<file path="config.mk">
export PLATFORM = asap7
export DESIGN_NAME = instr_fetch
export DESIGN_NICKNAME = d
export VERILOG_FILES = /design/src/rtl/fetch_pkg.sv /design/src/rtl/fetch_timeout_ctr.sv /design/src/rtl/instr_fetch.sv
export SDC_FILE = /design/constraint.sdc
export NUM_CORES = 1
export LEC_CHECK = 0
export ABC_AREA = 0
export ABC_CLOCK_PERIOD_IN_PS = 225
export BUFFER_PORTS_ARGS = -buffer_cell BUFx2_ASAP7_75t_R
export CORE_MARGIN = 2
export CORE_UTILIZATION = 30
export CORNER = BC
export CTS_CLUSTER_SIZE = 8
export DETAILED_ROUTE_END_ITERATION = 6
export HOLD_SLACK_MARGIN = 2.0
export PLACE_DENSITY = 0.6
export SYNTH_ARGS = -nofsm -noshare
export SYNTH_HDL_FRONTEND = slang
export SYNTH_SLANG_ARGS = --single-unit
</file>
<file path="constraint.sdc">
# times in ps, capacitances in fF
create_clock -name clk -period 225 [get_ports clk]
set_clock_uncertainty 10 [all_clocks]
set_input_delay 11.25 -clock clk [delete_from_list [all_inputs] [get_ports clk]]
set_output_delay 11.25 -clock clk [all_outputs]
set_load 1 [all_outputs]
</file>
<file path="src/rtl/fetch_pkg.sv">
// Shared definitions for the instruction fetch stage: widths, PC step,
// halt opcode and the fetch controller state encoding.
// Imported by instr_fetch and fetch_timeout_ctr.
package fetch_pkg;

    localparam int         PC_W        = 16;
    localparam int         INSTR_W     = 16;
    localparam int         PC_STEP     = 2;
    localparam logic [3:0] HALT_OPCODE = 4'hF;

    typedef enum logic [2:0] {
        S_IDLE   = 3'd0,
        S_FETCH  = 3'd1,
        S_HOLD   = 3'd2,
        S_LOAD   = 3'd3,
        S_HALTED = 3'd4
    } fetch_state_e;

endpackage

</file>
<file path="src/rtl/fetch_timeout_ctr.sv">
// Fetch watchdog: counts cycles spent waiting for an instruction memory ack.
// Latency: expired_o is combinational in the LIMIT-th consecutive start_i cycle.
// Backpressure: none; clear_i has priority over start_i.
// Ports: clk/rst (async active-high), start_i (count this cycle),
//        clear_i (restart count), expired_o (limit reached this cycle).
module fetch_timeout_ctr #(
    parameter int unsigned LIMIT = 64
) (
    input  logic clk,
    input  logic rst,
    input  logic start_i,
    input  logic clear_i,
    output logic expired_o
);

    localparam int CW = $clog2(LIMIT + 1);

    logic [CW-1:0] cnt_q;
    logic [CW-1:0] cnt_d;

    always_comb begin
        cnt_d = cnt_q;
        if (clear_i) begin
            cnt_d = '0;
        end else if (start_i) begin
            cnt_d = cnt_q + CW'(1);
        end
    end

    always_ff @(posedge clk or posedge rst) begin
        if (rst) begin
            cnt_q <= '0;
        end else begin
            cnt_q <= cnt_d;
        end
    end

    // cnt_q holds the number of earlier waiting cycles, so this cycle is
    // the LIMIT-th one when the count equals LIMIT-1.
    assign expired_o = start_i && !clear_i && (cnt_q == CW'(LIMIT - 1));

endmodule

</file>
<file path="src/rtl/instr_fetch.sv">
// Instruction fetch: reads imem at pc_cur over req/ack, hands the word to
// decode over valid/ready, and sequences PC advance, redirect and halt.
// Latency: ack in cycle N -> ir_valid in N+1; one instruction per 2 cycles
// with zero-wait memory.
// Backpressure: ir_ready low holds the instruction in HOLD with halt_sig=1
// and no new imem request.
// Optional feature: FETCH_TIMEOUT_EN adds a fetch watchdog (fetch_err,
// halt on expiry); without it FETCH waits forever and fetch_err is 0.
// Ports: pc_cur/next_pc/halt_sig close the loop with the PC register;
//        imem_* is the memory read port; ir_* is the decode handshake;
//        redirect_* comes from execute; fetch_err is the sticky timeout flag.
module instr_fetch #(
    parameter int          PC_W           = fetch_pkg::PC_W,
    parameter int          INSTR_W        = fetch_pkg::INSTR_W,
    parameter logic [3:0]  HALT_OPCODE    = fetch_pkg::HALT_OPCODE,
    parameter int unsigned TIMEOUT_CYCLES = 64
) (
    input  logic               clk,
    input  logic               rst,
    input  logic [PC_W-1:0]    pc_cur,
    output logic [PC_W-1:0]    next_pc,
    output logic               halt_sig,
    output logic               imem_req,
    output logic [PC_W-1:0]    imem_addr,
    input  logic               imem_ack,
    input  logic [INSTR_W-1:0] imem_rdata,
    output logic               ir_valid,
    input  logic               ir_ready,
    output logic [INSTR_W-1:0] ir_data,
    output logic [PC_W-1:0]    ir_pc,
    input  logic               redirect_valid,
    input  logic [PC_W-1:0]    redirect_pc,
    output logic               fetch_err
);

    import fetch_pkg::*;

    fetch_state_e       state_q;
    fetch_state_e       state_d;
    logic               squash_q;
    logic               squash_d;
    logic [PC_W-1:0]    redirect_q;
    logic [PC_W-1:0]    redirect_d;
    logic [PC_W-1:0]    redirect_even;
    logic [PC_W-1:0]    pc_inc;
    logic               imem_req_q;
    logic               ir_valid_q;
    logic [INSTR_W-1:0] ir_data_q;
    logic [PC_W-1:0]    ir_pc_q;
    logic               capture;
    logic               timeout_exp;

    // Instructions are halfword aligned, so the target LSB is dropped.
    assign redirect_even = redirect_pc & ~PC_W'(1);
    assign pc_inc        = pc_cur + PC_W'(PC_STEP);

`ifdef FETCH_TIMEOUT_EN
    logic fetch_err_q;

    fetch_timeout_ctr #(
        .LIMIT (TIMEOUT_CYCLES)
    ) u_timeout (
        .clk       (clk),
        .rst       (rst),
        .start_i   (state_q == S_FETCH),
        .clear_i   ((state_q != S_FETCH) || imem_ack),
        .expired_o (timeout_exp)
    );

    always_ff @(posedge clk or posedge rst) begin
        if (rst) begin
            fetch_err_q <= 1'b0;
        end else if (timeout_exp) begin
            fetch_err_q <= 1'b1;
        end
    end

    assign fetch_err = fetch_err_q;
`else
    assign timeout_exp = 1'b0;
    assign fetch_err   = 1'b0;
`endif

    always_comb begin
        state_d    = state_q;
        squash_d   = squash_q;
        redirect_d = redirect_q;
        halt_sig   = 1'b1;
        next_pc    = pc_inc;
        capture    = 1'b0;
        case (state_q)
            S_IDLE: begin
                state_d = S_FETCH;
            end
            S_FETCH: begin
                // The request in flight is never aborted; a redirect only
                // marks its data for discard.
                if (redirect_valid) begin
                    redirect_d = redirect_even;
                    squash_d   = 1'b1;
                end
                if (imem_ack) begin
                    squash_d = 1'b0;
                    if (squash_q || redirect_valid) begin
                        state_d = S_LOAD;
                    end else begin
                        capture = 1'b1;
                        state_d = S_HOLD;
                    end
                end else if (timeout_exp) begin
                    state_d = S_HALTED;
                end
            end
            S_HOLD: begin
                // Redirect wins over a same-cycle handshake: the held
                // instruction is on the wrong path.
                if (redirect_valid) begin
                    redirect_d = redirect_even;
                    state_d    = S_LOAD;
                end else if (ir_ready) begin
                    if (ir_data_q[INSTR_W-1 -: 4] == HALT_OPCODE) begin
                        state_d = S_HALTED;
                    end else begin
                        halt_sig = 1'b0;
                        state_d  = S_FETCH;
                    end
                end
            end
            S_LOAD: begin
                halt_sig = 1'b0;
                next_pc  = redirect_valid ? redirect_even : redirect_q;
                state_d  = S_FETCH;
            end
            S_HALTED: begin
                state_d = S_HALTED;
            end
            default: begin
                state_d = S_IDLE;
            end
        endcase
    end

    always_ff @(posedge clk or posedge rst) begin
        if (rst) begin
            state_q    <= S_IDLE;
            squash_q   <= 1'b0;
            redirect_q <= '0;
            imem_req_q <= 1'b0;
            ir_valid_q <= 1'b0;
            ir_data_q  <= '0;
            ir_pc_q    <= '0;
        end else begin
            state_q    <= state_d;
            squash_q   <= squash_d;
            redirect_q <= redirect_d;
            imem_req_q <= (state_d == S_FETCH);
            ir_valid_q <= (state_d == S_HOLD);
            if (capture) begin
                ir_data_q <= imem_rdata;
                ir_pc_q   <= pc_cur;
            end
        end
    end

    assign imem_req  = imem_req_q;
    assign imem_addr = pc_cur;
    assign ir_valid  = ir_valid_q;
    assign ir_data   = ir_data_q;
    assign ir_pc     = ir_pc_q;

endmodule
</file>
==> metrics, run 1 <==
status=complete, but fails checks; failing checks=setup timing; Reg clk slew, reported paths=23 ps; Clock Latency Late Sink=46 ps; Worst EP arrival=205 ps; adder-cell share of the synthesized area=0; synth-to-layout area growth=50.9%; critical path endpoint category=output pin; global-route wire length before repair=2.17 mm; area of the multi-input gates=21.4 um2; final core utilization=0.472; Final setup viols=14; die extent in x=16.6 um; Final #Nets=713; Syn Inst Count=348; worst slew pin tran=144 ps; CP dominant cell by count=BUFx3; detailed-router iteration count before antenna repair=3; HP Class=primary input to flop; H-tree levels=2; CTS tree=built; CP max FO=18; average size of a mapped cell=0.136 um2; # rows=45; diodes inserted=0; Initial Util=0.313; Largest stage delay, worst path=52 ps; Crit-path slowest cell=DFFASRHQNx1; sequential share of the synthesized area=0.432; post-synthesis compound-gate area fraction=0.245; period utilization=1.00; Netlist Area Pre-Place=47.4 um2; setup ws final=-1.11 ps; vias in the first global route=3940; Antenna Nets Post-Route=0; PortBufs=118; YS warnings=1; total grt overflow=0; Sinks on Clock Net=54; Leak=37.5 nW; RSZ-0062 raised after global routing=yes; fill cell count=762; register area=20.5 um2; Worst IR Drop VDD=6.12 mV; core footprint=152 um2; DRT iter0 DRCs=97; DRC errors left=0; PD cells=26700 nW/um2; most frequent cells in the layout=262 x BUFx2, 54 x DFFASRHQNx1, 54 x TIEHIx1; Ports=121; die area=274 um2; Root Buffer Master=BUFx4; #FFs+latches synth=54; Tot Pwr=1.91 mW; most common cell after layout, fill and taps aside=BUFx2; M3 usage=0.107; Vias/cell=5.88; Max Cap Violations=0; Max Root-Sink Buffers=2; largest family of logic cells by synthesized area=compound AO/OA/AOI/OAI gates; share of layout cells above drive strength 1=0.577; worst-path cell chain=BUFx3, AND3x1, BUFx6f, OA211x2, AOI21x1, BUFx3; Routed wire per std cell=1.90 um; max-slew violations=0; max frequency=4420 MHz; Crit Path Category=flop to output pin; Tmin final=226 ps; final WL=1.43 mm; chip height=16.6 um; Simple-Gate Fraction of Synth Area=0.164; GRT busiest layer=M2; Post-DP HPWL=990 um; via count=4411; Final Hold Viols=0; XOR/XNOR share of the synthesized area=0.0422; Max-slew headroom=0.551; critical path launch point type=flop; CTS buffer count=5; largest net degree at the start of global routing=55; Synth cell types=35; M2 Use GR=0.144; M4 Track Usage GR=0.0298; CP Data Required Time=204 ps; GP Congestion=0.561; GRT Overall Usage=0.0612
## cell type report
class	count	share of cell area
Inverter	44	0.0275
Multi-Input combinational cell	208	0.299
Tie cell	55	0.0336
Timing Repair Buffer	292	0.307
Sequential cell	54	0.286
Clock inverter	2	0.00245
Clock buffer	5	0.00714
Tap cell	90	0.0367
## critical path, delay by kind of cell, from the launching register on
family | cells | cell delay (ps)
AND/OR/NAND/NOR | 1 | 13
flip-flops | 1 | 52
buffers and inverters | 3 | 48
AO/OA/AOI/OAI | 2 | 41
## cells by family (layout without fill, tap and decap cells)
family	count (synthesis)	in the layout
buffers and inverters	84	343
other	2	55
AND/OR/NAND/NOR	80	80
XOR/XNOR	12	12
AO/OA/AOI/OAI	116	116
flip-flops	54	54
## state kept, by name, summed over array words and instances (netlist names)
signal	count
imem_req	1
ir_data	16
ir_pc	16
ir_valid	1
redirect_q	16
squash_q	1
state_q	3
## where the power goes
| part | internal (mW) | switching (mW) | leakage, nW |
|---|---|---|---|
| Combinational | 0.617 | 0.436 | 30.5 |
| Sequential | 0.597 | 0.0760 | 6.51 |
| Clock | 0.0603 | 0.123 | 0.511 |
## worst paths after layout
| kind | end | startpoint | cells past startpoint | slack [ps] |
|---|---|---|---|---|
| hold reg to reg | redirect_q[4]$_DFFE_PP0P_ | redirect_q[4]$_DFFE_PP0P_ | 1 | 28 |
| setup reg to reg | ir_data[6]$_DFFE_PP0P_ | state_q[1]$_DFF_PP0_ | 7 | -0.8 |
| max in group asynchronous | redirect_q[13]$_DFFE_PP0P_ | rst | 5 | 155 |
| min in group asynchronous | ir_data[10]$_DFFE_PP0P_ | rst | 5 | 9 |
| hold / removal | ir_pc[9]$_DFFE_PP0P_ | pc_cur[9] | 4 | 3 |
| setup / recovery | next_pc[4] | state_q[2]$_DFF_PP0_ | 6 | -1 |
## through the flow
stage / cell area (um2) / TNS (ps) / cells / hold slack [ps] / setup slack (ps)
floorplan: 49.7 / 0 / 401 / 3.53 / 43.3
global placement: 58.4 / 0 / 579 / 17.9 / 27.9
detailed placement: 58.4 / 0 / 579 / 17.8 / 26.5
CTS: 69.0 / -5.94 / 717 / -18.2 / -1.18
global route: 71.5 / -117 / 750 / 2.07 / -9.72
finish: 71.5 / -7.93 / 750 / 3.22 / -1.11
## timing repair
action / CTS / global route
resized for setup: 5 / 8
endpoints found under the hold margin: 106 / 67
pin swaps: 1 / 2
hold buffers: 120 / 31
setup buffers: 11 / 1
endpoints found under the setup margin: 16 / 16
gates cloned: 0 / 1
## routing by layer
layer / share of wire / wire [um]
M2: 0.40 / 577
M3: 0.44 / 621
M4: 0.11 / 164
M5: 0.044 / 63
M6: 0 / 0
M7: 0 / 0
## cells in the mapped netlist
master | count | area share
DFFASRHQNx1 | 54 | 0.43
AO21x1 | 47 | 0.087
OA21x2 | 43 | 0.093
INVx1 | 41 | 0.038
NAND2x1 | 26 | 0.048
BUFx2 | 25 | 0.038
NOR2x1 | 15 | 0.028
AND3x1 | 10 | 0.018
AND2x2 | 9 | 0.017
OA211x2 | 8 | 0.020
AOI21x1 | 7 | 0.017
BUFx3 | 6 | 0.011
BUFx4f | 6 | 0.015
OAI21x1 | 6 | 0.015
AND4x1 | 5 | 0.011
XOR2x1 | 5 | 0.018
XNOR2x2 | 4 | 0.014
AND4x2 | 3 | 0.0074
BUFx6f | 3 | 0.0092
INVx2 | 3 | 0.0037
XOR2x2 | 3 | 0.010
AND5x1 | 2 | 0.0049
AO21x2 | 2 | 0.0043
AO221x1 | 2 | 0.0062
NAND2x2 | 2 | 0.0062
OR3x2 | 2 | 0.0043
AND3x4 | 1 | 0.0043
AND5x2 | 1 | 0.0062
AOI211x1 | 1 | 0.0037
OR2x4 | 1 | 0.0025
OR3x1 | 1 | 0.0018
OR4x1 | 1 | 0.0022
OR5x1 | 1 | 0.0025
TIEHIx1 | 1 | 0.00092
TIELOx1 | 1 | 0.00092
Note: power is estimated with default switching activity, not from simulation.
==> run 2: changes to the inputs <==
--- a/config.mk
+++ b/config.mk
@@ -9,12 +9,11 @@
 export ABC_CLOCK_PERIOD_IN_PS = 225
 export BUFFER_PORTS_ARGS = -buffer_cell BUFx2_ASAP7_75t_R
 export CORE_MARGIN = 2
-export CORE_UTILIZATION = 30
+export CORE_UTILIZATION = 45
 export CORNER = BC
 export CTS_CLUSTER_SIZE = 8
 export DETAILED_ROUTE_END_ITERATION = 6
-export HOLD_SLACK_MARGIN = 2.0
-export PLACE_DENSITY = 0.6
+export PLACE_DENSITY = 0.8
 export SYNTH_ARGS = -nofsm -noshare
 export SYNTH_HDL_FRONTEND = slang
 export SYNTH_SLANG_ARGS = --single-unit
==> constraint.sdc (replaced) <==
# times in ps, capacitances in fF
create_clock -name clk -period 225 [get_ports clk]
set_clock_uncertainty 10 [all_clocks]
set_input_delay 22.5 -clock clk [delete_from_list [all_inputs] [get_ports clk]]
set_output_delay 22.5 -clock clk [all_outputs]
set_load 1 [all_outputs]
==> run 2 against run 1 <==
Non-clock buffer count down 66; highest routed layer unchanged; sequential share of layout area up 1.9 points; critical path type unchanged; the run still ends with setup timing unresolved; hold slack worse by 1.9 ps; die area down 26%; largest cell class is now multi-input combinational cells; largest power group unchanged.
==> metrics, run 2 (synthesized netlist as in run 1, its figures left out) <==
status=complete, but fails checks; failing checks=setup timing; share of power burned in combinational logic=0.525; sw frac=0.340; critical path launch point type=flop; Max Root-Sink Buffers=2; max frequency=4160 MHz; CTS tree=built; Crit path max-delay family=simple AND/OR/NAND/NOR gates; Final #Nets=647; final WL=1.32 mm; largest net degree at the start of global routing=55; fill cell count=509; global-route wire length before repair=1.99 mm; GRT Overall Usage=0.0740; PD cells=26900 nW/um2; DRC errors left=0; Ports=121; synth-to-layout area growth=41.6%; area of the multi-input gates=21.9 um2; Final setup viols=16; setup ws final=-15.4 ps; Leak=35.4 nW; RSZ-0062 raised after global routing=yes; Internal=1.19 mW; GP Congestion=0.538; max-slew violations=0; Sinks on Clock Net=54; Reg-to-Reg Start=state_q[0]$_DFF_PP0_; path depth of the worst reg2reg path=7; R2R Path End=ir_data[0]$_DFFE_PP0P_; Max-slew headroom=0.591; Crit Path Category=flop to output pin; Worst path depth=6; CTS buffer count=5; H-tree levels=2; fin area=67.1 um2; Largest stage delay, worst path=52 ps; worst slew pin tran=131 ps; fin cells=669; Tmin final=240 ps; diodes inserted=0; placed cells=561; register area=20.5 um2; chip height=14.3 um; net switching power=613 uW; PortBufs=118; Vias/cell=6.25; worst-path cell chain=BUFx3, AND3x4, BUFx6f, AND2x4, OR3x2, BUFx3; Placed Instance Area=57.7 um2; Buf/Inv on CP=3; Critical Path End=next_pc[14]; die extent in x=14.3 um; DRT iter0 DRCs=77; # rows=37; die area=203 um2; Max Cap Violations=0; period utilization=1.07; Antenna Nets Post-Route=0; CP startpoint=state_q[2]$_DFF_PP0_; Clock Latency Late Sink=45 ps; CP Data Required Time=193 ps; most frequent cells in the layout=193 x BUFx2, 54 x DFFASRHQNx1, 54 x TIEHIx1; CP dominant cell by count=BUFx3; Worst IR Drop VDD=10.0 mV; total grt overflow=0; Routed wire per std cell=1.97 um; critical path endpoint category=output pin; HP Class=primary input to flop; Root Buffer Master=BUFx2; Crit-path slowest cell=DFFASRHQNx1; Initial Util=0.465; Tot Pwr=1.80 mW; clock group share of total power=0.101; dpl ws=21.6 ps; Reg clk slew, reported paths=40 ps; Worst EP arrival=208 ps; R2R setup slack=4 ps; CP max FO=5; detailed-router iteration count before antenna repair=5; Min Hold Slack=1.31 ps; most common cell after layout, fill and taps aside=BUFx2; Seq pwr share=0.375; via count=4179; Final Hold Viols=0; core footprint=102 um2; Post-DP HPWL=925 um; share of layout cells above drive strength 1=0.534; vias in the first global route=3801
==> run 2: cell count changes in the layout (fill, tap and decap cells not counted), moves of 3 or more <==
cell,delta
BUFx3,+5
AND2x4,+7
AND2x2,-7
BUFx4,-5
BUFx6f,+3
BUFx2,-69
==> run 2: worst min-delay path by stage <==
stage / startpoint / to / slack (ps) / depth (start not counted)
CTS: ir_ready / state_q[0]$_DFF_PP0_ / 0.4 / 4
detailed placement: redirect_q[1]$_DFFE_PP0P_ / redirect_q[1]$_DFFE_PP0P_ / 27 / 1
global route: imem_rdata[12] / ir_data[12]$_DFFE_PP0P_ / 0.4 / 4
floorplan: redirect_pc[5] / redirect_q[5]$_DFFE_PP0P_ / 15 / 2
finish: imem_rdata[12] / ir_data[12]$_DFFE_PP0P_ / 1 / 4
global placement: redirect_q[8]$_DFFE_PP0P_ / redirect_q[8]$_DFFE_PP0P_ / 27 / 1
==> run 2: layer usage <==
| metal | part of all wire | vias to the layer above | global-route usage | wire, um |
|---|---|---|---|---|
| M2 | 0.35 | 2227 | 0.156 | 466 |
| M6 | 0 | 0 | 0 | 0 |
| M5 | 0.037 | 0 | 0.0190 | 49 |
| M7 | 0 | - | 0 | 0 |
| M4 | 0.13 | 64 | 0.0392 | 174 |
| M1 | - | 1557 | - | - |
| M3 | 0.48 | 331 | 0.148 | 626 |
==> run 2: layout make-up <==
type | instances | share of cell area
clock buffer | 6 | 0.00804
clock inverter | 2 | 0.00282
inverter | 44 | 0.0293
multi-input combinational | 208 | 0.327
sequential | 54 | 0.305
tap | 74 | 0.0322
tie | 55 | 0.0358
timing repair buffer | 226 | 0.260
==> run 2: power groups by stage <==
stage               Combinational, mW  Clock, mW  Sequential (mW)
floorplan                       0.626          0            0.680
global placement                0.842          0            0.686
detailed placement              0.851          0            0.690
CTS                             0.929      0.183            0.676
global route                    0.989      0.192            0.684
finish                          0.946      0.181            0.676
==> run 2: timing repair <==
| action | CTS | global route |
|---|---|---|
| gates cloned | 3 | 0 |
| hold buffers | 81 | 4 |
| gates resized for setup | 32 | 9 |
| setup buffers | 7 | 5 |
| hold endpoints to repair | 48 | 8 |
| pin swaps | 3 | 6 |
| endpoints found under the setup margin | 16 | 16 |
==> run 2: through the flow <==
stage,TNS [ps],util
2_1_floorplan,0,-
3_3_place_gp,0,0.566
3_5_place_dp,0,0.566
4_1_cts,-143,0.648
5_1_grt,-268,0.658
6_report,-174,0.658
==> run 2: worst reg2reg max path, delay by kind of cell (launching register included) <==
family | cells | stage delay [ps]
AND/OR/NAND/NOR | 1 | 32
AO/OA/AOI/OAI | 2 | 39
buffers and inverters | 4 | 66
flip-flops | 1 | 60
==> run 3: changes to the inputs <==
--- a/config.mk
+++ b/config.mk
@@ -13,6 +13,7 @@
 export CORNER = BC
 export CTS_CLUSTER_SIZE = 8
 export DETAILED_ROUTE_END_ITERATION = 6
+export HOLD_SLACK_MARGIN = 15.0
 export PLACE_DENSITY = 0.8
 export SYNTH_ARGS = -nofsm -noshare
 export SYNTH_HDL_FRONTEND = slang
==> run 3 against run 2 <==
The flow still finishes with violations (setup timing); register-to-register slack barely moved; first-iteration DRC count rose by 5.2%; flip-flop and latch count did not move; final cell count rose by 11%; final area rose by 8.1%; global-route usage rose by 0.40 points; non-clock buffer count rose by 72; sequential share of layout area fell by 2.3 points; via count rose by 8.0%; die area did not move.
==> metrics, run 3 (synthesized netlist as in run 1, its figures left out) <==
status=complete, but fails checks; failing checks=setup timing; Crit Path Category=flop to output pin; worst slew pin tran=137 ps; CTS buffer count=5; Reg clk slew, reported paths=39 ps; core footprint=102 um2; final WL=1.44 mm; DRC errors left=0; PortBufs=118; GP Congestion=0.538; critical path launch point type=flop; max-slew violations=0; PD cells=27000 nW/um2; Routed wire per std cell=1.94 um; CP dominant cell by count=BUFx3; Tmin final=239 ps; Clock Latency Late Sink=45 ps; die extent in x=14.3 um; Final setup viols=16; max frequency=4190 MHz; Leak=39.0 nW; Tot Pwr=1.96 mW; period utilization=1.06; M3 usage=0.153; Placed Instance Area=57.7 um2; Worst IR Drop VDD=11.2 mV; setup ws final=-13.9 ps; RSZ-0062 raised after global routing=yes; most frequent cells in the layout=266 x BUFx2, 54 x DFFASRHQNx1, 54 x TIEHIx1; worst-path cell chain=BUFx3, AND3x4, BUFx6f, AND2x4, OR3x2, BUFx3; GRT busiest layer=M2; Antenna Nets Post-Route=0; CTS tree=built; via count=4514; Max Root-Sink Buffers=2; DRT iter0 DRCs=81; share of layout cells above drive strength 1=0.585; Max-slew headroom=0.573; total grt overflow=0; vias in the first global route=4047; Max Cap Violations=0; fin area=72.6 um2; final core utilization=0.712; Setup Total Neg Slack=-143 ps; Sinks on Clock Net=54; Worst EP arrival=206 ps; synth-to-layout area growth=53.1%; Final #Nets=720; Post-DP HPWL=925 um; # rows=37; Ports=121; GRT Overall Usage=0.0780; Vias/cell=6.08; HP Class=primary input to flop; Root Buffer Master=BUFx2; M4 Track Usage GR=0.0377; detailed-router iteration count before antenna repair=4; most common cell after layout, fill and taps aside=BUFx2; H-tree levels=2; die area=203 um2; Largest stage delay, worst path=52 ps; diodes inserted=0; Final Hold Viols=0; CP max FO=5; fill cell count=490; critical path endpoint category=output pin; largest net degree at the start of global routing=55; CP Data Required Time=193 ps; chip height=14.3 um; M2 Use GR=0.162; global-route wire length before repair=2.11 mm; Crit-path slowest cell=DFFASRHQNx1; Initial Util=0.465; dpl ws=21.6 ps
run 3: power by group:
group / switching (mW) / total (mW) / leakage [nW] / internal (mW)
registers: 0.0804 / 0.678 / 6.51 / 0.597
clock network: 0.122 / 0.181 / 0.516 / 0.0583
logic: 0.457 / 1.10 / 32.0 / 0.642
total: 0.660 / 1.96 / 39.0 / 1.30
run 3: worst paths after layout:
kind / to / cells past startpoint / slack, ps / from
worst max-delay path: next_pc[14] / 6 / -14 / state_q[2]$_DFF_PP0_
worst min-delay path: ir_pc[1]$_DFFE_PP0P_ / 4 / 16 / pc_cur[1]
worst max register to register: ir_pc[4]$_DFFE_PP0P_ / 7 / 3 / state_q[0]$_DFF_PP0_
worst min register to register: redirect_q[4]$_DFFE_PP0P_ / 1 / 29 / redirect_q[4]$_DFFE_PP0P_
max in group asynchronous: ir_pc[3]$_DFFE_PP0P_ / 5 / 144 / rst
min in group asynchronous: ir_data[0]$_DFFE_PP0P_ / 5 / 19 / rst
run 3: area by class of cell:
class                   instances  area [um2]  share of cell area
repair buffers                298        22.8               0.314
multi-input cells             209        22.1               0.304
flip-flops and latches         54        20.5               0.282
tie cells                      55        2.41              0.0332
well taps                      74        2.16              0.0297
inverters                      44        1.97              0.0271
clock buffers                   6       0.539             0.00744
clock inverters                 2       0.190             0.00261
run 3: critical path: cells and delay by family, from the launching register on:
family | cells | cell delay (ps)
buffers and inverters | 3 | 49
flip-flops | 1 | 52
AND/OR/NAND/NOR | 3 | 60
run 3: routing by layer:
layer | wire length (um) | vias up
M1 | - | 1705
M2 | 491 | 2423
M3 | 707 | 334
M4 | 178 | 52
M5 | 60 | 0
M6 | 0 | 0
M7 | 0 | -
run 3: what timing repair did:
action / CTS / global route
resized for setup: 32 / 12
cloned: 3 / 1
endpoints found under the hold margin: 106 / 84
pin swaps: 3 / 6
setup endpoints to repair: 16 / 42
setup buffers: 7 / 4
hold buffers: 118 / 40
run 3: per-stage QoR:
step / cells / hold WS [ps]
finish: 742 / 16.1
global placement: 561 / 27.5
CTS: 697 / -5.66
detailed placement: 561 / 27.5
global route: 742 / 15.3
floorplan: 401 / 14.8
